This run uses the ASAP7 PDK with modified .lib files. The gates' delay, capacitance and power values were changed, so the results differ from those of the original ASAP7. The other PDK files (.lef, .gds, wire RC) are unchanged.

[src/rtl/mod16_count_sequencer.sv]
// mod16_count_sequencer
//   Command-driven controller around a MOD-2**CNT_W up-counter. A host hands it
//   one command at a time over a valid/ready handshake: run N full wrap passes,
//   count up to a target, load a value, or clear. Progress is reported through
//   busy, a per-wrap pulse, a wrap counter and completion/abort pulses.
//
// Ports
//   clk          system clock, rising edge
//   reset        asynchronous reset, active low
//   cmd_valid    command present
//   cmd_ready    controller can accept a command (high only when idle)
//   cmd_op       00 PASSES, 01 COUNT_TO, 10 LOAD, 11 CLEAR
//   cmd_arg      PASSES: pass count N; COUNT_TO/LOAD: low CNT_W bits used
//   abort        cancel the running command
//   count        registered counter value
//   wrap         1-cycle pulse when count wraps max->0 during PASSES
//   passes_done  wraps completed in the current/last PASSES command
//   busy         a PASSES or COUNT_TO command is running
//   done         1-cycle pulse: command completed normally
//   aborted      1-cycle pulse: command cancelled by abort
//
// States
//   ST_IDLE     | waiting for a command; count/passes_done hold
//   ST_RUN_PASS | incrementing, counting wraps until passes_done reaches N
//   ST_RUN_TO   | incrementing until count reaches the target

module mod16_count_sequencer #(
  parameter int CNT_W  = 4,
  parameter int PASS_W = 8
) (
  input  logic              clk,
  input  logic              reset,
  input  logic              cmd_valid,
  output logic              cmd_ready,
  input  logic [1:0]        cmd_op,
  input  logic [PASS_W-1:0] cmd_arg,
  input  logic              abort,
  output logic [CNT_W-1:0]  count,
  output logic              wrap,
  output logic [PASS_W-1:0] passes_done,
  output logic              busy,
  output logic              done,
  output logic              aborted
);

  localparam logic [1:0] ST_IDLE     = 2'd0;
  localparam logic [1:0] ST_RUN_PASS = 2'd1;
  localparam logic [1:0] ST_RUN_TO   = 2'd2;

  localparam logic [1:0] OP_PASSES   = 2'b00;
  localparam logic [1:0] OP_COUNT_TO = 2'b01;
  localparam logic [1:0] OP_LOAD     = 2'b10;
  localparam logic [1:0] OP_CLEAR    = 2'b11;

  localparam logic [CNT_W-1:0]  CNT_MAX  = '1;
  localparam logic [CNT_W-1:0]  CNT_ONE  = 1;
  localparam logic [PASS_W-1:0] PASS_ONE = 1;

  logic [1:0]        state;
  logic [PASS_W-1:0] pass_target;
  logic [CNT_W-1:0]  to_target;
  logic [CNT_W-1:0]  count_inc;
  logic [PASS_W-1:0] passes_inc;
  logic [CNT_W-1:0]  arg_cnt;

  assign cmd_ready  = (state == ST_IDLE);
  assign busy       = ~cmd_ready;
  assign count_inc  = count + CNT_ONE;
  assign passes_inc = passes_done + PASS_ONE;
  assign arg_cnt    = cmd_arg[CNT_W-1:0];

  always_ff @(posedge clk or negedge reset) begin
    if (!reset) begin
      state       <= ST_IDLE;
      count       <= '0;
      passes_done <= '0;
      pass_target <= '0;
      to_target   <= '0;
      wrap        <= 1'b0;
      done        <= 1'b0;
      aborted     <= 1'b0;
    end else begin
      // Status outputs are single-cycle pulses unless re-asserted below.
      wrap    <= 1'b0;
      done    <= 1'b0;
      aborted <= 1'b0;
      case (state)
        ST_IDLE: begin
          if (cmd_valid) begin
            case (cmd_op)
              OP_PASSES: begin
                count       <= '0;
                passes_done <= '0;
                pass_target <= cmd_arg;
                if (cmd_arg == '0) done  <= 1'b1;
                else               state <= ST_RUN_PASS;
              end
              OP_COUNT_TO: begin
                count     <= '0;
                to_target <= arg_cnt;
                if (arg_cnt == '0) done  <= 1'b1;
                else               state <= ST_RUN_TO;
              end
              OP_LOAD: begin
                count <= arg_cnt;
                done  <= 1'b1;
              end
              OP_CLEAR: begin
                count       <= '0;
                passes_done <= '0;
                done        <= 1'b1;
              end
              default: ;
            endcase
          end
        end
        ST_RUN_PASS: begin
          // Abort takes priority over a completing edge and freezes the counter.
          if (abort) begin
            aborted <= 1'b1;
            state   <= ST_IDLE;
          end else begin
            count <= count_inc;
            if (count == CNT_MAX) begin
              wrap        <= 1'b1;
              passes_done <= passes_inc;
              if (passes_inc == pass_target) begin
                done  <= 1'b1;
                state <= ST_IDLE;
              end
            end
          end
        end
        ST_RUN_TO: begin
          if (abort) begin
            aborted <= 1'b1;
            state   <= ST_IDLE;
          end else begin
            count <= count_inc;
            if (count_inc == to_target) begin
              done  <= 1'b1;
              state <= ST_IDLE;
            end
          end
        end
        default: state <= ST_IDLE;
      endcase
    end
  end

endmodule

[config.mk]
export PLATFORM = asap7
export DESIGN_NAME = mod16_count_sequencer
export DESIGN_NICKNAME = d
export VERILOG_FILES = /design/src/rtl/mod16_count_sequencer.sv
export SDC_FILE = /design/constraint.sdc
export NUM_CORES = 1
export LEC_CHECK = 0
export BC_NLDM_LIB_FILES = /design/modified/asap7sc7p5t_AO_RVT_FF_nldm_211120.lib /design/modified/asap7sc7p5t_INVBUF_RVT_FF_nldm_220122.lib /design/modified/asap7sc7p5t_OA_RVT_FF_nldm_211120.lib /design/modified/asap7sc7p5t_SIMPLE_RVT_FF_nldm_211120.lib /design/modified/asap7sc7p5t_SEQ_RVT_FF_nldm_220123.lib
export CELL_PAD_IN_SITES_DETAIL_PLACEMENT = 1
export CELL_PAD_IN_SITES_GLOBAL_PLACEMENT = 2
export CORE_ASPECT_RATIO = 0.8
export CORE_MARGIN = 2.5
export CORE_UTILIZATION = 33
export CORNER = BC
export DETAILED_ROUTE_END_ITERATION = 10
export DONT_BUFFER_PORTS = 1
export HOLD_SLACK_MARGIN = 12.0
export MAX_ROUTING_LAYER = M5
export PLACE_DENSITY = 0.68
export SLEW_MARGIN = 0
export SYNTH_ARGS = -nofsm -noshare
export SYNTH_HDL_FRONTEND = slang
export SYNTH_SLANG_ARGS = --single-unit
[constraint.sdc]
# times in ps, capacitances in fF
create_clock -name clk -period 285 [get_ports clk]
set_clock_uncertainty 20 [all_clocks]
set_input_delay 57 -clock clk [delete_from_list [all_inputs] [get_ports clk]]
set_output_delay 57 -clock clk [all_outputs]
set_load 10 [all_outputs]
[asap7_excerpts/config.mk]
# From asap7/config.mk (excerpt)
# A value set with ?= is a default, which the design's own settings replace.
export DONT_USE_CELLS          = *x1p*_ASAP7* *xp*_ASAP7*
export DONT_USE_CELLS          += SDF* ICG*
export IO_PLACER_H             ?= M4
export IO_PLACER_V             ?= M5
export MIN_ROUTING_LAYER       ?= M2
export MIN_CLK_ROUTING_LAYER   ?= M4
export MAX_ROUTING_LAYER       ?= M7
[asap7_excerpts/tech.lef]
# From asap7/lef/asap7_tech_1x_201209.lef (excerpt)
LAYER M2
  TYPE ROUTING ;
  DIRECTION HORIZONTAL ;
  WIDTH 0.018 ;
  PITCH 0.045 0.036 ;
END M2
LAYER M3
  TYPE ROUTING ;
  DIRECTION VERTICAL ;
  PITCH 0.036 ;
  WIDTH 0.018 ;
END M3
LAYER M4
  TYPE ROUTING ;
  DIRECTION HORIZONTAL ;
  PITCH 0.048 ;
  WIDTH 0.024 ;
END M4
LAYER M5
  TYPE ROUTING ;
  DIRECTION VERTICAL ;
  PITCH 0.048 ;
  WIDTH 0.024 ;
END M5
LAYER M6
  TYPE ROUTING ;
  DIRECTION HORIZONTAL ;
  PITCH 0.064 ;
  WIDTH 0.032 ;
END M6
LAYER M7
  TYPE ROUTING ;
  DIRECTION VERTICAL ;
  PITCH 0.064 ;
  WIDTH 0.032 ;
  TYPE ROUTING ;
  DIRECTION VERTICAL ;
END M7
# From asap7/lef/asap7sc7p5t_28_R_1x_220121a.lef (excerpt)
SITE asap7sc7p5t
  CLASS CORE ;
  SIZE 0.054 BY 0.270 ;
END asap7sc7p5t
[asap7_excerpts/setRC.tcl]
# From asap7/setRC.tcl (excerpt)
# kohm/um and fF/um, for estimates until the routed wires are extracted.
set_layer_rc -layer M2 -resistance 4.62311E-02 -capacitance 1.84542E-01
set_layer_rc -layer M3 -resistance 3.63251E-02 -capacitance 1.53955E-01
set_layer_rc -layer M4 -resistance 2.03083E-02 -capacitance 1.89434E-01
set_layer_rc -layer M5 -resistance 1.93005E-02 -capacitance 1.71593E-01
set_layer_rc -layer M6 -resistance 1.18619E-02 -capacitance 1.76146E-01
set_layer_rc -layer M7 -resistance 1.25311E-02 -capacitance 1.47030E-01
set_wire_rc -signal -resistance 3.23151E-02 -capacitance 1.73323E-01
set_wire_rc -clock -resistance 5.13971E-02 -capacitance 1.44549E-01
[asap7_excerpts/modified/cells.lib]
/* modified .lib (not the original values) */
/* Excerpt of the modified library that the flow read. It holds, for a selection of cell families,
   the type with the most total area after synthesis of the first run. Some cells of the worst setup
   path after synthesis of the first run are included. Some of that path's arcs have their delay
   table, with only the index points near the path's slews and loads. The other tables are samples,
   cut to their first index points. All files have the units and conditions of the first. Everything
   else is left out. */
/* /design/modified/asap7sc7p5t_AO_RVT_FF_nldm_211120.lib (modified) */
library (asap7sc7p5t_AO_RVT_FF_nldm_211120) {
  delay_model : table_lookup;
  capacitive_load_unit (1,ff);
  leakage_power_unit : "1pW";
  time_unit : "1ps";
  voltage_unit : "1V";
  nom_voltage : 0.77;
  lu_table_template (delay_template_7x7_x1) {
    variable_1 : input_net_transition;
    variable_2 : total_output_net_capacitance;
  }
  power_lut_template (power_template_7x7_x1) {
    variable_1 : input_transition_time;
    variable_2 : total_output_net_capacitance;
  }
  cell (AO21x1_ASAP7_75t_R) {
    area : 0.08748;
    leakage_power () {
      value : 55.7703;
    }
    pin (Y) {
      direction : output;
      function : "(A1 * A2) + (B)";
      max_capacitance : 46.08;
      internal_power () {
        related_pin : "B";
        when : "(!A1 * !A2)";
        rise_power (power_template_7x7_x1) {
          index_1 ("5, 10, 20");
          index_2 ("0.72, 1.44");
          values ( \
            "0.146984, 0.153899", \
            "0.139927, 0.145617", \
            "0.135794, 0.140952" \
          );
        }
      }
    }
    pin (A1) {
      direction : input;
      capacitance : 0.613808;
      rise_capacitance : 0.613808;
      fall_capacitance : 0.605481;
    }
    pin (A2) {
      direction : input;
      capacitance : 0.627831;
      rise_capacitance : 0.627831;
      fall_capacitance : 0.627661;
    }
    pin (B) {
      direction : input;
      capacitance : 0.628118;
      rise_capacitance : 0.62055;
      fall_capacitance : 0.628118;
    }
  }
  cell (AO31x2_ASAP7_75t_R) {
    area : 0.23328;
    pin (Y) {
      direction : output;
      function : "(A1 * A2 * A3) + (B)";
      max_capacitance : 92.16;
      timing () {
        related_pin : "A2";
        timing_sense : positive_unate;
        timing_type : combinational;
        cell_fall (delay_template_7x7_x1) {
          index_1 ("10, 20");
          index_2 ("1.44, 2.88, 5.76");
          values ( \
            "15.377, 17.5984, 21.4234", \
            "17.4474, 19.6842, 23.5271" \
          );
        }
      }
    }
    pin (A1) {
      direction : input;
      capacitance : 1.22424;
      rise_capacitance : 1.20804;
      fall_capacitance : 1.22424;
    }
    pin (A2) {
      direction : input;
      capacitance : 1.14609;
      rise_capacitance : 1.14609;
      fall_capacitance : 1.14447;
    }
    pin (A3) {
      direction : input;
      capacitance : 1.13612;
      rise_capacitance : 1.13612;
      fall_capacitance : 1.13457;
    }
    pin (B) {
      direction : input;
      capacitance : 0.986011;
      rise_capacitance : 0.986011;
      fall_capacitance : 0.985337;
    }
  }
}
/* /design/modified/asap7sc7p5t_INVBUF_RVT_FF_nldm_220122.lib (modified) */
library (asap7sc7p5t_INVBUF_RVT_FF_nldm_211120) {
  lu_table_template (delay_template_7x7_x1) {
    variable_1 : input_net_transition;
    variable_2 : total_output_net_capacitance;
  }
  cell (BUFx2_ASAP7_75t_R) {
    area : 0.0729;
    leakage_power () {
      value : 66.9735;
    }
    pin (Y) {
      direction : output;
      function : "A";
      max_capacitance : 92.16;
      timing () {
        related_pin : "A";
        timing_sense : positive_unate;
        timing_type : combinational;
        cell_rise (delay_template_7x7_x1) {
          index_1 ("5, 10");
          index_2 ("1.44, 2.88, 5.76");
          values ( \
            "10.7797, 12.7225, 16.1674", \
            "12.075, 14.0128, 17.4598" \
          );
        }
      }
    }
    pin (A) {
      direction : input;
      capacitance : 0.848252;
      rise_capacitance : 0.848252;
      fall_capacitance : 0.847758;
    }
  }
  cell (INVx1_ASAP7_75t_R) {
    area : 0.04374;
    leakage_power () {
      value : 31.9639;
    }
    pin (Y) {
      direction : output;
      function : "!A";
      max_capacitance : 46.08;
      timing () {
        related_pin : "A";
        timing_sense : negative_unate;
        timing_type : combinational;
        cell_fall (delay_template_7x7_x1) {
          index_1 ("20, 40, 80");
          index_2 ("11.52, 23.04, 46.08");
          values ( \
            "46.8321, 83.0087, 155.288", \
            "55.6334, 91.7616, 163.915", \
            "72.1276, 108.959, 181.787" \
          );
        }
      }
    }
    pin (A) {
      direction : input;
      capacitance : 0.64953;
      rise_capacitance : 0.649494;
      fall_capacitance : 0.64953;
    }
  }
}
/* /design/modified/asap7sc7p5t_OA_RVT_FF_nldm_211120.lib (modified) */
library (asap7sc7p5t_OA_RVT_FF_nldm_211120) {
  lu_table_template (delay_template_7x7_x1) {
    variable_1 : input_net_transition;
    variable_2 : total_output_net_capacitance;
  }
  cell (OA211x2_ASAP7_75t_R) {
    area : 0.11664;
    pin (Y) {
      direction : output;
      function : "(A1 * B * C) + (A2 * B * C)";
      max_capacitance : 92.16;
      timing () {
        related_pin : "A2";
        timing_sense : positive_unate;
        timing_type : combinational;
        cell_fall (delay_template_7x7_x1) {
          index_1 ("5, 10, 20");
          index_2 ("1.44, 2.88");
          values ( \
            "29.8309, 33.5792", \
            "31.5671, 35.3004", \
            "35.6664, 39.4002" \
          );
        }
      }
    }
    pin (A1) {
      direction : input;
      capacitance : 0.584459;
      rise_capacitance : 0.57957;
      fall_capacitance : 0.584459;
    }
    pin (A2) {
      direction : input;
      capacitance : 0.616053;
      rise_capacitance : 0.615672;
      fall_capacitance : 0.616053;
    }
    pin (B) {
      direction : input;
      capacitance : 0.471978;
      rise_capacitance : 0.471978;
      fall_capacitance : 0.464714;
    }
    pin (C) {
      direction : input;
      capacitance : 0.483042;
      rise_capacitance : 0.483042;
      fall_capacitance : 0.474273;
    }
  }
  cell (OA21x2_ASAP7_75t_R) {
    area : 0.10206;
    leakage_power () {
      value : 65.1162;
    }
    pin (Y) {
      direction : output;
      function : "(A1 * B) + (A2 * B)";
      max_capacitance : 92.16;
    }
    pin (A1) {
      direction : input;
      capacitance : 0.667826;
      rise_capacitance : 0.65893;
      fall_capacitance : 0.667826;
    }
    pin (A2) {
      direction : input;
      capacitance : 0.700369;
      rise_capacitance : 0.700369;
      fall_capacitance : 0.700295;
    }
    pin (B) {
      direction : input;
      capacitance : 0.687227;
      rise_capacitance : 0.687227;
      fall_capacitance : 0.679592;
    }
  }
}
/* /design/modified/asap7sc7p5t_SIMPLE_RVT_FF_nldm_211120.lib (modified) */
library (asap7sc7p5t_SIMPLE_RVT_FF_nldm_250407) {
  lu_table_template (delay_template_7x7) {
    variable_1 : input_net_transition;
    variable_2 : total_output_net_capacitance;
  }
  power_lut_template (power_template_7x7) {
    variable_1 : input_transition_time;
    variable_2 : total_output_net_capacitance;
  }
  cell (AND3x1_ASAP7_75t_R) {
    area : 0.08748;
    cell_leakage_power : 67.0616;
    leakage_power () {
      value : 67.0616;
    }
    pin (Y) {
      direction : output;
      function : "(A * B * C)";
      max_capacitance : 46.08;
      timing () {
        related_pin : "A";
        timing_sense : positive_unate;
        timing_type : combinational;
        cell_rise (delay_template_7x7) {
          index_1 ("5, 10, 20");
          index_2 ("0.72, 1.44, 2.88");
          values ( \
            "17.7982, 20.6908, 25.6302", \
            "19.2171, 22.0937, 27.0254", \
            "22.0297, 24.9214, 29.8687" \
          );
        }
      }
    }
    pin (A) {
      direction : input;
      capacitance : 0.725187;
      rise_capacitance : 0.724188;
      fall_capacitance : 0.725187;
    }
    pin (B) {
      direction : input;
      capacitance : 0.679816;
      rise_capacitance : 0.679816;
      fall_capacitance : 0.667416;
    }
    pin (C) {
      direction : input;
      capacitance : 0.716413;
      rise_capacitance : 0.716413;
      fall_capacitance : 0.703161;
    }
  }
  cell (NAND2x1_ASAP7_75t_R) {
    area : 0.08748;
    cell_leakage_power : 42.3532;
    leakage_power () {
      value : 42.3532;
    }
    pin (Y) {
      direction : output;
      function : "(!A) + (!B)";
      max_capacitance : 46.08;
      timing () {
        related_pin : "A";
        timing_sense : negative_unate;
        timing_type : combinational;
        cell_rise (delay_template_7x7) {
          index_1 ("5, 10");
          index_2 ("0.72, 1.44");
          values ( \
            "8.76308, 11.0256", \
            "10.6152, 12.8913" \
          );
        }
      }
    }
    pin (A) {
      direction : input;
      capacitance : 1.10056;
      rise_capacitance : 1.10056;
      fall_capacitance : 1.06622;
    }
    pin (B) {
      direction : input;
      capacitance : 1.10216;
      rise_capacitance : 1.10052;
      fall_capacitance : 1.10216;
    }
  }
  cell (NOR2x1_ASAP7_75t_R) {
    area : 0.08748;
    cell_leakage_power : 37.6158;
    leakage_power () {
      value : 37.6158;
    }
    pin (Y) {
      direction : output;
      function : "(!A * !B)";
      max_capacitance : 46.08;
      timing () {
        related_pin : "A";
        timing_sense : negative_unate;
        timing_type : combinational;
        cell_rise (delay_template_7x7) {
          index_1 ("5, 10");
          index_2 ("0.72, 1.44, 2.88");
          values ( \
            "7.07036, 9.03887, 12.889", \
            "8.34035, 10.3717, 14.2411" \
          );
        }
      }
      internal_power () {
        related_pin : "B";
        rise_power (power_template_7x7) {
          index_1 ("5, 10, 20");
          index_2 ("0.72, 1.44");
          values ( \
            "0.763438, 0.781081", \
            "0.743822, 0.758453", \
            "0.740356, 0.747779" \
          );
        }
      }
    }
    pin (A) {
      direction : input;
      capacitance : 1.15481;
      rise_capacitance : 1.11592;
      fall_capacitance : 1.15481;
    }
    pin (B) {
      direction : input;
      capacitance : 1.17044;
      rise_capacitance : 1.17044;
      fall_capacitance : 1.16836;
    }
  }
  cell (OR3x1_ASAP7_75t_R) {
    area : 0.08748;
    cell_leakage_power : 44.4121;
    leakage_power () {
      value : 44.4121;
    }
    pin (Y) {
      direction : output;
      function : "(A) + (B) + (C)";
      max_capacitance : 46.08;
      timing () {
        related_pin : "A";
        timing_sense : positive_unate;
        timing_type : combinational;
        cell_fall (delay_template_7x7) {
          index_1 ("10, 20, 40, 80, 160");
          index_2 ("0.72, 1.44");
          values ( \
            "21.5383, 24.3996", \
            "24.7285, 27.5875", \
            "29.7172, 32.6732", \
            "37.1346, 40.1504", \
            "48.3889, 51.6354" \
          );
        }
      }
    }
    pin (A) {
      direction : input;
      capacitance : 0.764823;
      rise_capacitance : 0.764823;
      fall_capacitance : 0.763386;
    }
    pin (B) {
      direction : input;
      capacitance : 0.717429;
      rise_capacitance : 0.703708;
      fall_capacitance : 0.717429;
    }
    pin (C) {
      direction : input;
      capacitance : 0.756134;
      rise_capacitance : 0.740801;
      fall_capacitance : 0.756134;
    }
  }
  cell (OR5x1_ASAP7_75t_R) {
    area : 0.11664;
    pin (Y) {
      direction : output;
      function : "(A) + (B) + (C) + (D) + (E)";
      max_capacitance : 46.08;
      timing () {
        related_pin : "A";
        timing_sense : positive_unate;
        timing_type : combinational;
        cell_fall (delay_template_7x7) {
          index_1 ("5, 10");
          index_2 ("1.44, 2.88");
          values ( \
            "31.3599, 37.1356", \
            "32.4822, 38.251" \
          );
        }
      }
    }
    pin (A) {
      direction : input;
      capacitance : 0.663788;
      rise_capacitance : 0.663788;
      fall_capacitance : 0.66156;
    }
    pin (B) {
      direction : input;
      capacitance : 0.611299;
      rise_capacitance : 0.597968;
      fall_capacitance : 0.611299;
    }
    pin (C) {
      direction : input;
      capacitance : 0.608955;
      rise_capacitance : 0.594977;
      fall_capacitance : 0.608955;
    }
    pin (D) {
      direction : input;
      capacitance : 0.60943;
      rise_capacitance : 0.594366;
      fall_capacitance : 0.60943;
    }
    pin (E) {
      direction : input;
      capacitance : 0.657129;
      rise_capacitance : 0.641106;
      fall_capacitance : 0.657129;
    }
  }
  cell (TIEHIx1_ASAP7_75t_R) {
    area : 0.04374;
    cell_leakage_power : 0.657283;
    leakage_power () {
      value : 0.657283;
    }
    pin (H) {
      direction : output;
      function : "1";
    }
  }
  cell (XNOR2x2_ASAP7_75t_R) {
    area : 0.16038;
    cell_leakage_power : 146.647;
    leakage_power () {
      value : 146.647;
    }
    pin (Y) {
      direction : output;
      function : "(A * B) + (!A * !B)";
      max_capacitance : 92.16;
      timing () {
        related_pin : "A";
        timing_sense : non_unate;
        timing_type : combinational;
        cell_rise (delay_template_7x7) {
          index_1 ("5, 10");
          index_2 ("1.44, 2.88");
          values ( \
            "23.8456, 26.4531", \
            "25.1743, 27.788" \
          );
        }
      }
    }
    pin (A) {
      direction : input;
      capacitance : 1.26622;
      rise_capacitance : 1.25872;
      fall_capacitance : 1.26622;
    }
    pin (B) {
      direction : input;
      capacitance : 1.18678;
      rise_capacitance : 1.18678;
      fall_capacitance : 1.07431;
    }
  }
}
/* /design/modified/asap7sc7p5t_SEQ_RVT_FF_nldm_220123.lib (modified) */
library (asap7sc7p5t_SEQ_RVT_FF_nldm_220123) {
  lu_table_template (delay_template_7x7) {
    variable_1 : input_net_transition;
    variable_2 : total_output_net_capacitance;
  }
  power_lut_template (passive_power_template_7x1) {
    variable_1 : input_transition_time;
  }
  cell (DFFASRHQNx1_ASAP7_75t_R) {
    area : 0.37908;
    leakage_power () {
      value : 152.537;
    }
    pin (QN) {
      direction : output;
      function : "IQN";
      max_capacitance : 46.08;
      timing () {
        related_pin : "CLK";
        timing_sense : non_unate;
        timing_type : rising_edge;
        cell_rise (delay_template_7x7) {
          index_1 ("5, 10, 20");
          index_2 ("5.76, 11.52");
          values ( \
            "54.3039, 70.273", \
            "55.7841, 71.7891", \
            "58.4135, 74.4125" \
          );
        }
      }
    }
    pin (CLK) {
      direction : input;
      capacitance : 0.508184;
      rise_capacitance : 0.508184;
      fall_capacitance : 0.507988;
      internal_power () {
        when : "(!D * !RESETN * !SETN * !QN)";
        rise_power (passive_power_template_7x1) {
          index_1 ("5, 10");
          values ( \
            "0.36795, 0.362626" \
          );
        }
      }
    }
    pin (D) {
      direction : input;
      capacitance : 0.629663;
      rise_capacitance : 0.629663;
      fall_capacitance : 0.626716;
    }
    pin (RESETN) {
      direction : input;
      capacitance : 0.810938;
      rise_capacitance : 0.810938;
      fall_capacitance : 0.808306;
    }
    pin (SETN) {
      direction : input;
      capacitance : 1.1761;
      rise_capacitance : 1.17373;
      fall_capacitance : 1.1761;
    }
    ff (IQN,IQNN) {
      clear : "!SETN";
      clocked_on : "CLK";
      next_state : "!D";
      preset : "!RESETN";
    }
  }
}
Results with the modified .lib:
Word-level counts from Yosys, hierarchy flattened:

Cells that the tools add are included.

* bits of input ports: 14
* register bits: 29
* logic and storage cells: 79
* output and inout port bits: 17

* equality and inequality tests: 19
* reduce and logical (&&, ||, !) cells: 15
* $add $sub $neg: 2
* mux-type cells: 34
* bitwise operators: 1

Operators by type and width (number)
* two-way mux 8 bit: 4
* two-way mux 2 bit: 8
* case mux 4 bit (2 select lines): 2
* case mux 8 bit (2 select lines): 1
* != test 3 bit, second input constant: 5
* two-way mux 1 bit: 13
* != test 2 bit, second input constant: 5
* AND reduction 3 bit: 3
* adder 8 x 1 -> 8 bit, second input constant: 1
* == test 8 bit: 1
* zero test 8 bit: 1
* two-way mux 4 bit: 2
* AND reduction 7 bit: 1
* == test 2 bit, second input constant: 3
* case mux 1 bit (3 select lines): 2
* case mux 2 bit (3 select lines): 1
* OR reduction 2 bit: 3
* AND reduction 5 bit: 1
* adder 4 x 1 -> 4 bit, second input constant: 1
* == test 2 x 1 -> 1 bit, second input constant: 2
* == test 4 bit: 1
* == test 4 bit, second input constant: 1
* zero test 2 bit: 2
* zero test 4 bit: 1
* other kinds (5): 6

Longest topological paths before layout:

Gate-level depths: netlist of the first run.

* word-level depth: 6
* mapped depth: 8
* gate-level depth less buffers: 6

Least setup slack after synthesis of the first run:

No wires, ideal clock.

* kind: register to register
* from: register passes_done[0]
* to: register state[0]
* setup time: 5.7 ps
* slack: 0.7 ps
* path buffers: 0
* cell stages (with the launch flop): 7
* arrival: 258.6 ps
* required time: 259.3 ps
* path through: DFFASRHQNx1 INVx1 OR3x1 AO31x2 OR5x1 OA211x2 OR3x1

* cells in the longest elaborated chain, start to end: 4

RTL lines
* start, declared: line 40 `output logic [PASS_W-1:0] passes_done,`
* start signal, assigned: line 126 `passes_done <= passes_inc;`
* adder 8 x 1 -> 8 bit: line 69 `assign passes_inc = passes_done + PASS_ONE;`
* == test 8 bit: line 127 `if (passes_inc == pass_target) begin`
* != test 3 bit (no source line)
* AND reduction 7 bit (no source line)
* end signal, assigned: line 74 `state <= ST_IDLE;`
* end signal, assigned: line 129 `state <= ST_IDLE;`
* end signal, assigned: line 137 `state <= ST_IDLE;`
* end, declared: line 59 `logic [1:0] state;`

No other way between the ends.
A chain may end at the register's enable or synchronous reset.

Worst setup path after layout of the first run:

* from: register passes_done[4]
* to: register state[0]

The elaborated chain is that of the path after synthesis.

Use of the excerpt's cells after synthesis of the first run:

Instances and area
* DFFASRHQNx1: number 29, area 10.993 sq um
* AO21x1: number 29, area 2.537 sq um
* NOR2x1: number 16, area 1.400 sq um
* INVx1: number 31, area 1.356 sq um
* XNOR2x2: number 8, area 1.283 sq um
* AND3x1: number 11, area 0.962 sq um
* OR3x1: number 8, area 0.700 sq um
* OA21x2: number 6, area 0.612 sq um
* BUFx2: number 8, area 0.583 sq um
* NAND2x1: number 4, area 0.350 sq um
* OR5x1: number 3, area 0.350 sq um
* AO31x2: number 1, area 0.233 sq um
* OA211x2: number 1, area 0.117 sq um
* TIEHIx1: number 1, area 0.044 sq um
* other types (17): number 44, area 5.176 sq um
* all cells: number 200, area 26.696 sq um

Cell delays on the worst setup path before layout of the first run:

No wires, ideal clock.

* kind: register to register
* clock arrival at the launching flip-flop: 0.0 ps

Arcs
* DFFASRHQNx1: pins CLK->QN, edges rise->rise, input slew 0.0 ps, load 6.46 fF, arc delay 54.8 ps, output arrival 54.8 ps
* INVx1: pins A->Y, edges rise->fall, input slew 46.4 ps, load 12.16 fF, arc delay 60.3 ps, output arrival 115.0 ps
* OR3x1: pins A->Y, edges fall->fall, input slew 88.8 ps, load 1.14 fF, arc delay 40.2 ps, output arrival 155.2 ps
* AO31x2: pins A2->Y, edges fall->fall, input slew 13.9 ps, load 0.66 fF, arc delay 15.0 ps, output arrival 170.2 ps
* OR5x1: pins A->Y, edges fall->fall, input slew 5.2 ps, load 1.78 fF, arc delay 32.8 ps, output arrival 203.0 ps
* OA211x2: pins A2->Y, edges fall->fall, input slew 19.1 ps, load 0.76 fF, arc delay 33.5 ps, output arrival 236.5 ps
* OR3x1: pins A->Y, edges fall->fall, input slew 12.8 ps, load 0.63 fF, arc delay 22.1 ps, output arrival 258.6 ps

* arrival: 258.6 ps
* required time: 259.3 ps
* slack: 0.7 ps

Results with the modified .lib:
==> results by group, run 1 <==
STA
  • Final setup viols: 0
  • Max-slew headroom: 0.676
  • Worst slew pin tran: between 100 and 150 ps
  • Fin crit share: 0.924
  • Final hold vios: 0
  • RSZ-0062 raised after global routing: false
  • Worst hold slack: approximately 12 ps
  • Pins Over Slew Limit: 0
  • Min Tclk post-route: about 260 ps
  • FMAX: between 3000 and 4000 MHz
  • Setup TNS Final: 0 ps

Critical path
  • R2r endpoint: state[0]$_DFFE_PN0P_
  • Crit-path cells: OR5x1, OR3x1, AND3x1, OR5x1, OA211x2, OR3x1
  • CP endpoint kind: flop
  • Worst-path maximum fanout: 4
  • Crit path max-delay cell type: DFFASRHQNx1
  • Crit path buffers/inverters: 0
  • Worst reg2reg path depth: 6
  • CP Class: flop to flop
  • Cell family with most CP delay: simple AND/OR/NAND/NOR gates
  • Critical Path RT: 294 ps
  • Startpoint types: flop
  • Crit-path max cell delay: roughly 50 ps
  • R2R Setup Slk: approximately 22 ps
  • Worst r2r src: passes_done[4]$_DFFE_PN0P_
  • Worst EP arrival: 272 ps

Synth
  • Synth Cell Area: 26.7 µm²
  • Ranking of synthesized cells by area: DFFASRHQNx1 41%, AO21x1 9.5%, NOR2x1 5.2%
  • Area share of the largest cell type after synthesis: 0.412
  • Main synth FF type: DFFASRHQNx1
  • Distinct cell type count of the synthesized netlist: 31
  • Synth Register Bits: 29
  • Cells after synthesis: 200
  • Sequential share of the synthesized area: 0.412
  • Mean Syn Cell Area: about 0.13 µm²
  • Synth warn: 1
  • Area leader, netlist: DFFASRHQNx1
  • Most common cell in the netlist: INVx1
  • Most frequent cells after synthesis: 31 x INVx1, 29 x AO21x1, 29 x DFFASRHQNx1
  • Async set or reset register ratio after synthesis: 1.00

Clocking
  • CTS buffer count: 5
  • Postcts setup bufs: 0
  • TritonCTS clock tree: built
  • Clock tree buffer depth: 2
  • Worst skew pair latency: approximately 33 ps
  • Clock root buffer: BUFx2
  • Reg clk slew, reported paths: 17 ps
  • Clk sinks: 29
  • H-tree depth: 2

Power and ir drop
  • Total Power: ~1.0 mW
  • Max IR drop VDD: slightly above 0.006 V
  • Pwr Density: 31800 mW/mm²
  • Static Leak: 12.8 nW

Placement
  • Final weighted congestion in routability-driven placement: 0.570
  • Port Buf Inserts: 0
  • HPWL Detailed: just over 500 µm

Floorplanning
  • Die height: 13.0 µm
  • Starting Density: 0.341
  • IO Count: 31
  • Core Area: 78.2 µm²
  • Die area: ~200 µm²
  • Die W: about 15 µm
  • Num rows: 29

Routing
  • Vias: a little under 2000
  • Pre-antenna DRT Iters: 3
  • Number of vias per cell: 6.20
  • Top Metal Used: M5
  • DR DRC count: 0
  • Iter 0 DRT Violations: 19
  • Antenna Nets Post-Route: 0
  • Total wire length: approximately 660 µm
  • M3 routed WL: roughly 280 µm
  • Wire per inst: roughly 2.1 µm
  • M4 wire len: 72 µm
  • M2 Wirelength: ~280 µm

Final layout
  • Multi-input gate area: around 14 µm²
  • Layout overhead on the synthesized area: 21.2%
  • Share of post-route cells with drive strength above 1: 0.280
  • Fill count: 494
  • Final nets: approximately 270
  • Number of antenna diodes: 0
  • Flip-flop and latch area: ~11 µm²

GRT
  • GRT Total Usage: 0.0530
  • Largest net degree at the start of global routing: 30
  • Overflow after GRT: 0
  • First-pass GRT wire length: 996 µm
  • Vias in the first global route: 1751

Status
  • Status: finished clean

Hold path
  • Worst Hold Class: input port to async pin

Run
  • Max Cap Viol: 0
[report_power, final]
| part | total [mW] | switching [mW] | internal [mW] | leakage, nW |
|---|---|---|---|---|
| Clock | 0.121 | 0.0581 | 0.0631 | 0.335 |
| Combinational | 0.598 | 0.284 | 0.314 | 9.93 |
| Sequential | 0.312 | 0.0769 | 0.235 | 2.57 |
[cells in the final DEF (no fill, tap or decap)]
| master | n |
|---|---|
| BUFx4f | 1 |
| AND5x1 | 1 |
| OA21x2 | 6 |
| AO32x1 | 4 |
| BUFx2 | 19 |
| BUFx3 | 22 |
| XNOR2x1 | 1 |
| NAND2x1 | 4 |
| OR5x1 | 3 |
| AO22x1 | 2 |
| OAI21x1 | 2 |
| OR2x2 | 4 |
| OA211x2 | 1 |
| INVx1 | 31 |
| AO221x1 | 2 |
| AND4x1 | 4 |
| AO21x1 | 29 |
| XNOR2x2 | 8 |
| TIEHIx1 | 29 |
| AOI21x1 | 5 |
| OAI22x1 | 1 |
| AND2x2 | 3 |
| DFFASRHQNx1 | 29 |
| AO222x2 | 1 |
| AO31x2 | 1 |
| INVx2 | 1 |
| OR3x1 | 8 |
| NOR2x1 | 16 |
| XOR2x2 | 5 |
| NAND2x2 | 1 |
| OR4x1 | 6 |
| AND3x1 | 11 |
[how the worst max path moves through the flow]
stage / depth (start not counted) / endpoint / start / slack, ps
5_1_grt: 6 / state[0]$_DFFE_PN0P_ / passes_done[4]$_DFFE_PN0P_ / 18
3_5_place_dp: 6 / state[0]$_DFFE_PN0P_ / passes_done[4]$_DFFE_PN0P_ / 24
6_report: 6 / state[0]$_DFFE_PN0P_ / passes_done[4]$_DFFE_PN0P_ / 22
4_1_cts: 6 / state[0]$_DFFE_PN0P_ / passes_done[4]$_DFFE_PN0P_ / 22
3_3_place_gp: 6 / state[0]$_DFFE_PN0P_ / passes_done[4]$_DFFE_PN0P_ / 27
2_1_floorplan: 6 / state[0]$_DFFE_PN0P_ / passes_done[0]$_DFFE_PN0P_ / 0.7
[metrics by stage]
stage	area [µm²]	setup slack [ps]	utilization	instances
after floorplan	27.9	0.699	-	228
after global placement	30.7	26.7	0.392	297
after detailed placement	30.7	24.3	0.392	297
after CTS	32.1	22.5	0.411	316
after global routing	32.4	18.1	0.414	319
final	32.4	21.6	0.414	319
[per-layer routing]
metal / global-route usage / vias to the layer above
M3: 0.0690 / 116
M7: - / -
M6: - / 0
M2: 0.0966 / 1069
M5: 0.0130 / 0
M1: - / 772
M4: 0.0213 / 22
[repair_timing]
| item | in CTS | in global routing |
|---|---|---|
| setup endpoints to repair | 0 | 0 |
| hold endpoints to repair | 42 | 3 |
| hold buffers | 11 | 3 |
| resized for setup | 0 | 0 |
[flip-flops by register name, indices dropped and copies added (netlist names)]
name / count
pass_target: 8
passes_done: 8
count: 4
to_target: 4
state: 2
aborted: 1
done: 1
wrap: 1
[final cells by class]
cell class,instances,share of cell area
tie cells,29,0.0392
multi-input cells,129,0.419
flip-flops and latches,29,0.340
well taps,58,0.0523
clock buffers,8,0.0203
inverters,32,0.0437
repair buffers,34,0.0856
[cell families after synthesis]
group | after synthesis | synth area share
and+or+nand+nor | 61 | 0.212
AOI/OAI and AO/OA | 54 | 0.212
buffers and inverters | 41 | 0.0781
DFF | 29 | 0.412
xor gates and xnor gates | 14 | 0.0847
other | 1 | 0.00164
No activity file was read; power rests on OpenSTA's default activity.
==> run 2: changes to the inputs <==
==> constraint.sdc (replaced) <==
# times in ps, capacitances in fF
create_clock -name clk -period 285 [get_ports clk]
set_clock_uncertainty 20 [all_clocks]
set_input_delay 28.5 -clock clk [delete_from_list [all_inputs] [get_ports clk]]
set_output_delay 28.5 -clock clk [all_outputs]
set_load 10 [all_outputs]
Results with the modified .lib:
==> run 2 against run 1 <==
  * Setup slack better by 2.0 ps
  * Critical path depth is the same
  * Clock power shrank 25%
  * Largest power group unchanged
  * Count of clock-buffer cells in the layout is 3 lower
  * Via count increased by 8.5%
  * Final area grew 8.6%
  * First-iteration DRC count rose to 3.2 times the previous value
  * Total power grew 4.4%
  * Core utilization up 3.6 points
  * Critical path type unchanged
  * Combinational power rose by 13%
  * Largest cell class unchanged
  * Sequential cell count did not move
==> results by group, run 2 (same netlist as run 1, synthesis figures left out) <==
Clocking
  • TritonCTS clock tree: built
  • Clock tree buffer depth: 2
  • Reg clk slew, reported paths: 18 ps
  • Worst skew pair latency: roughly 32 ps
  • CTS buffer count: 5
  • Clock root buffer: BUFx2
  • H-tree depth: 2
  • Clk sinks: 29

Critical path
  • Critical Path RT: just under 300 ps
  • CP endpoint kind: flop
  • Crit-path cells: OR5x1, OR3x1, AND3x1, OR5x1, OA211x2, OR3x1
  • Crit-path max cell delay: between 40 and 50 ps
  • Crit path max-delay cell type: DFFASRHQNx1
  • Cell family with most CP delay: simple AND/OR/NAND/NOR gates
  • CP Class: flop to flop
  • Startpoint types: flop
  • Worst EP arrival: 270 ps
  • Crit path buffers/inverters: 0
  • Worst-path maximum fanout: 4

Power and ir drop
  • Total Power: between 1 and 1.5 mW
  • Static Leak: 14.1 nW
  • Pwr Density: slightly above 30000 mW/mm²
  • Max IR drop VDD: just under 0.006 V

Routing
  • M2 Wirelength: 316 µm
  • Antenna Nets Post-Route: 0
  • Pre-antenna DRT Iters: 3
  • Number of vias per cell: approximately 6
  • M3 routed WL: 316 µm
  • Total wire length: roughly 710 µm
  • DR DRC count: 0
  • Iter 0 DRT Violations: 61
  • Vias: between 2000 and 2500
  • M4 wire len: 55 µm
  • Wire per inst: between 1.5 and 2 µm

STA
  • PnR worst setup slack: between 20 and 25 ps
  • FMAX: ~3800 MHz
  • Max-slew headroom: 0.698
  • Final setup viols: 0
  • Setup TNS Final: 0 ps
  • Min Tclk post-route: between 200 and 300 ps
  • Pins Over Slew Limit: 0
  • Worst hold slack: about 14 ps
  • Fin crit share: 0.917
  • RSZ-0062 raised after global routing: false
  • Worst slew pin tran: 96.5 ps
  • Final hold vios: 0

Floorplanning
  • Starting Density: 0.341
  • Die W: approximately 15 µm
  • Core Area: just under 80 µm²
  • IO Count: 31
  • Die area: 196 µm²
  • Die height: approximately 13 µm
  • Num rows: 29

Hold path
  • Worst Hold Class: input port to async pin

GRT
  • GRT Total Usage: 0.0584
  • Vias in the first global route: between 2000 and 2500
  • Largest net degree at the start of global routing: 30
  • Overflow after GRT: 0
  • First-pass GRT wire length: 1.11 mm

Final layout
  • Final nets: around 310
  • Commonest cells after routing, fill and taps aside: 57 x BUFx2, 34 x INVx1, 29 x AO21x1, 29 x DFFASRHQNx1, 29 x TIEHIx1
  • Registers with the most flip-flops: pass_target x8, passes_done x8
  • Number of antenna diodes: 0
  • Fill count: about 550
  • Share of post-route cells with drive strength above 1: 0.365
  • Commonest non-fill, non-tap cell in the layout: BUFx2
  • Final Core Density: 0.449
  • Layout overhead on the synthesized area: 31.7%

Status
  • Status: finished clean

Placement
  • Pre-CTS setup slack: about 25 ps
  • HPWL Detailed: 508 µm
  • Final weighted congestion in routability-driven placement: about 0.58
  • Port Buf Inserts: 0

Run
  • Max Cap Viol: 0
[run 2: cell types whose count changed in the layout (fill, tap and decap cells not counted), sizes merged]
cell	delta
INV	+3
BUF	+37
[run 2: layout make-up]
type                    count  area (µm²)  share of cell area
multi-input cells         129        13.6               0.386
well taps                  58        1.69              0.0481
flip-flops and latches     29        11.0               0.313
repair buffers             74        5.72               0.163
clock inverters             3       0.131             0.00373
inverters                  32        1.41              0.0402
clock buffers               5       0.365              0.0104
tie cells                  29        1.27              0.0361
[run 2: path summary, 6_finish.rpt]
| check | cells after the start | slack (ps) | startpoint | endpoint |
|---|---|---|---|---|
| worst min-delay path | 4 | 14 | reset | wrap$_DFF_PN0_ |
| max in group asynchronous | 4 | 208 | reset | pass_target[7]$_DFFE_PN0P_ |
| worst min register to register | 2 | 42 | pass_target[3]$_DFFE_PN0P_ | pass_target[3]$_DFFE_PN0P_ |
| worst max-delay path | 6 | 24 | passes_done[4]$_DFFE_PN0P_ | state[0]$_DFFE_PN0P_ |
| worst max register to register | 6 | 24 | passes_done[4]$_DFFE_PN0P_ | state[0]$_DFFE_PN0P_ |
| min in group clk | 3 | 16 | cmd_valid | to_target[3]$_DFFE_PN0P_ |
[run 2: through the flow]
step | cells | area [µm²]
2_1_floorplan | 228 | 27.9
3_3_place_gp | 299 | 30.9
3_5_place_dp | 299 | 30.9
4_1_cts | 359 | 35.2
5_1_grt | 359 | 35.2
6_report | 359 | 35.2
[run 2: worst min-delay path, cell delays in order]
cell and delay, ps:
BUFx2 9, BUFx2 10, BUFx2 10, BUFx2 36
[run 2: what timing repair did]
| action | CTS | global route |
|---|---|---|
| setup buffers | 0 | 0 |
| gates resized for setup | 0 | 0 |
| hold buffers | 52 | 0 |
| hold endpoints to repair | 51 | 0 |
[run 2: per-layer routing]
metal  vias up  GRT usage  part of all wire
M7           -          -                 0
M6           0          -                 0
M5           0     0.0111             0.032
M4          22     0.0205             0.077
M3          77     0.0850              0.44
M2        1198      0.102              0.44
M1         851          -                 -
[run 2: report_power, final]
part | switching [mW] | internal (mW)
Combinational | 0.304 | 0.369
Sequential | 0.0773 | 0.235
Clock | 0.0546 | 0.0364
==> run 3: changes to the inputs <==
ABC_AREA = 1   (was not set)
RECOVER_POWER = 25   (was not set)
Results with the modified .lib:
==> run 3 against run 2 <==
  * Sequential cell count unchanged
  * Area after synthesis rose by 12%
  * Core utilization shrank 0.55 points
  * Wire length grew 0.42%
  * Count of clock-buffer cells in the layout grew 1
  * Largest power group unchanged
  * Global-route usage decreased by 0.40 points
  * Total power down 8.9%
  * Combinational power fell by 11%
  * Sequential share of layout area fell by 2.4 points
==> results by group, run 3 <==
Final layout
  • Share of post-route cells with drive strength above 1: 0.311
  • Fill count: 587
  • Commonest cells after routing, fill and taps aside: 55 x BUFx2, 40 x NOR2x1, 37 x INVx1, 29 x DFFASRHQNx1, 29 x TIEHIx1
  • Registers with the most flip-flops: pass_target x8, passes_done x8
  • Layout overhead on the synthesized area: 26.8%
  • Final nets: approximately 340
  • Multi-input gate area: around 17 µm²
  • Number of antenna diodes: 0
  • Flip-flop and latch area: about 11 µm²
  • Design area: about 38 µm²
  • Commonest non-fill, non-tap cell in the layout: BUFx2

Synth
  • Synth Register Bits: 29
  • Most frequent cells after synthesis: 40 x NOR2x1, 36 x INVx1, 29 x DFFASRHQNx1
  • Area share of the largest cell type after synthesis: 0.366
  • Most common cell in the netlist: NOR2x1
  • Sequential share of the synthesized area: 0.366
  • Mean Syn Cell Area: ~0.13 µm²
  • Distinct cell type count of the synthesized netlist: 25
  • Synth warn: 1
  • Area leader, netlist: DFFASRHQNx1
  • Ranking of synthesized cells by area: DFFASRHQNx1 37%, NOR2x1 12%, AOI21x1 6.2%
  • Cells after synthesis: 230
  • Main synth FF type: DFFASRHQNx1
  • Synth Cell Area: approximately 30 µm²
  • Async set or reset register ratio after synthesis: 1.00

STA
  • Final hold vios: 0
  • Fin crit share: 0.936
  • Min Tclk post-route: around 270 ps
  • FMAX: 3750 MHz
  • Worst slew pin tran: 119 ps
  • Max-slew headroom: 0.627
  • Pins Over Slew Limit: 0
  • RSZ-0062 raised after global routing: false
  • Final setup viols: 0
  • Setup TNS Final: 0 ps

Placement
  • Final weighted congestion in routability-driven placement: around 0.6
  • DP Area: 33.9 µm²
  • HPWL Detailed: between 500 and 600 µm
  • Port Buf Inserts: 0

Routing
  • Pre-antenna DRT Iters: 3
  • DR DRC count: 0
  • Antenna Nets Post-Route: 0
  • Number of vias per cell: 5.86
  • Wire per inst: approximately 1.9 µm
  • Iter 0 DRT Violations: 46
  • Vias: roughly 2300
  • Total wire length: a little over 700 µm

Critical path
  • CP endpoint kind: flop
  • Critical Path RT: between 200 and 300 ps
  • Worst EP arrival: 267 ps
  • Worst-path maximum fanout: 5
  • CP Class: flop to flop
  • Startpoint types: flop

Run
  • Max Cap Viol: 0

Clocking
  • Clock tree buffer depth: 2
  • CTS resizes: 0
  • Clk sinks: 29
  • Worst skew pair latency: 32 ps
  • Postcts setup bufs: 0
  • Clock root buffer: BUFx2
  • CTS buffer count: 5
  • Reg clk slew, reported paths: 18 ps
  • H-tree depth: 2
  • TritonCTS clock tree: built

Power and ir drop
  • Total Power: approximately 1 mW
  • Pwr Density: between 20000 and 30000 mW/mm²
  • Static Leak: between 10 and 15 nW
  • Max IR drop VDD: 0.00510 V

GRT
  • M3 usage: 0.0754
  • Vias in the first global route: 2191
  • GRT M4 Usage: 0.0187
  • First-pass GRT wire length: about 1.1 mm
  • GRT Total Usage: 0.0545
  • Overflow after GRT: 0
  • Gr busiest metal: M2
  • Largest net degree at the start of global routing: 30
  • M2 usage: 0.0992

Floorplanning
  • Starting Density: 0.350
  • Die height: about 14 µm
  • Num rows: 30
  • Die W: between 15 and 20 µm
  • Core Area: between 80 and 90 µm²
  • Die area: between 200 and 250 µm²
  • IO Count: 31

Hold path
  • Worst Hold Class: input port to flop

Status
  • Status: finished clean
## run 3: worst max-delay path, stage by stage (launching register included)
cell         delay, ps
DFFASRHQNx1         59
NOR2x2              14
AND2x2              23
NAND2x1             23
NAND2x1             17
NOR2x1              12
NOR2x1              11
AOI21x1             14
NOR2x1              17
INVx1               16
NOR3x1              19
NOR2x2               8
## run 3: layout make-up
class                      instances  share of cell area
inverter                          40              0.0490
clock inverter                     1             0.00115
tap                               60              0.0460
timing repair buffer              63               0.126
clock buffer                       6              0.0119
tie                               29              0.0333
multi-input combinational        157               0.444
sequential                        29               0.289
## run 3: logic make-up (layout without fill, tap and decap cells)
group                  Yosys count  after routing  share of synthesized area
AO/OA/AOI/OAI                   59             59                      0.223
XOR/XNOR                         7              7                     0.0374
buffers and inverters           43            110                     0.0695
flip-flops                      29             29                      0.366
other                            1             29                    0.00146
AND/OR/NAND/NOR                 91             91                      0.303
## run 3: worst paths after layout
kind | cells after the start | from | slack (ps) | endpoint
hold reg to reg | 2 | count[3]$_DFFE_PN0P_ | 38 | count[3]$_DFFE_PN0P_
setup reg to reg | 11 | count[0]$_DFFE_PN0P_ | 18 | state[0]$_DFFE_PN0P_
setup / recovery | 11 | count[0]$_DFFE_PN0P_ | 18 | state[0]$_DFFE_PN0P_
min in group asynchronous | 5 | reset | 21 | count[2]$_DFFE_PN0P_
hold / removal | 5 | cmd_arg[5] | 17 | pass_target[5]$_DFFE_PN0P_
max in group asynchronous | 5 | reset | 197 | count[0]$_DFFE_PN0P_
## run 3: power breakdown
group / switching (mW) / leakage (nW) / internal (mW) / total, mW
sequential: 0.0675 / 2.52 / 0.216 / 0.284
clock: 0.0554 / 0.234 / 0.0435 / 0.0989
combinational: 0.298 / 11.6 / 0.300 / 0.597
total: 0.421 / 14.3 / 0.559 / 0.980
## run 3: metal layers
layer	wire length, µm	share of wire
M2	320	0.45
M3	316	0.44
M4	54	0.076
M5	24	0.034
M6	0	0
M7	0	0
## run 3: through the flow
| stage | hold slack, ps | std cells | util | setup slack [ps] |
|---|---|---|---|---|
| 5_1_grt | 15.0 | 385 | 0.444 | 9.32 |
| 3_5_place_dp | -6.79 | 328 | 0.396 | 19.4 |
| 2_1_floorplan | -7.90 | 258 | - | 10.1 |
| 6_report | 16.5 | 385 | 0.444 | 18.2 |
| 3_3_place_gp | -6.82 | 328 | 0.396 | 20.5 |
| 4_1_cts | 14.3 | 384 | 0.443 | 17.9 |
## run 3: repair_timing
item | 4_1_cts | 5_1_grt
endpoints found under the hold margin | 49 | 1
setup endpoints to repair | 0 | 0
hold buffers | 49 | 1
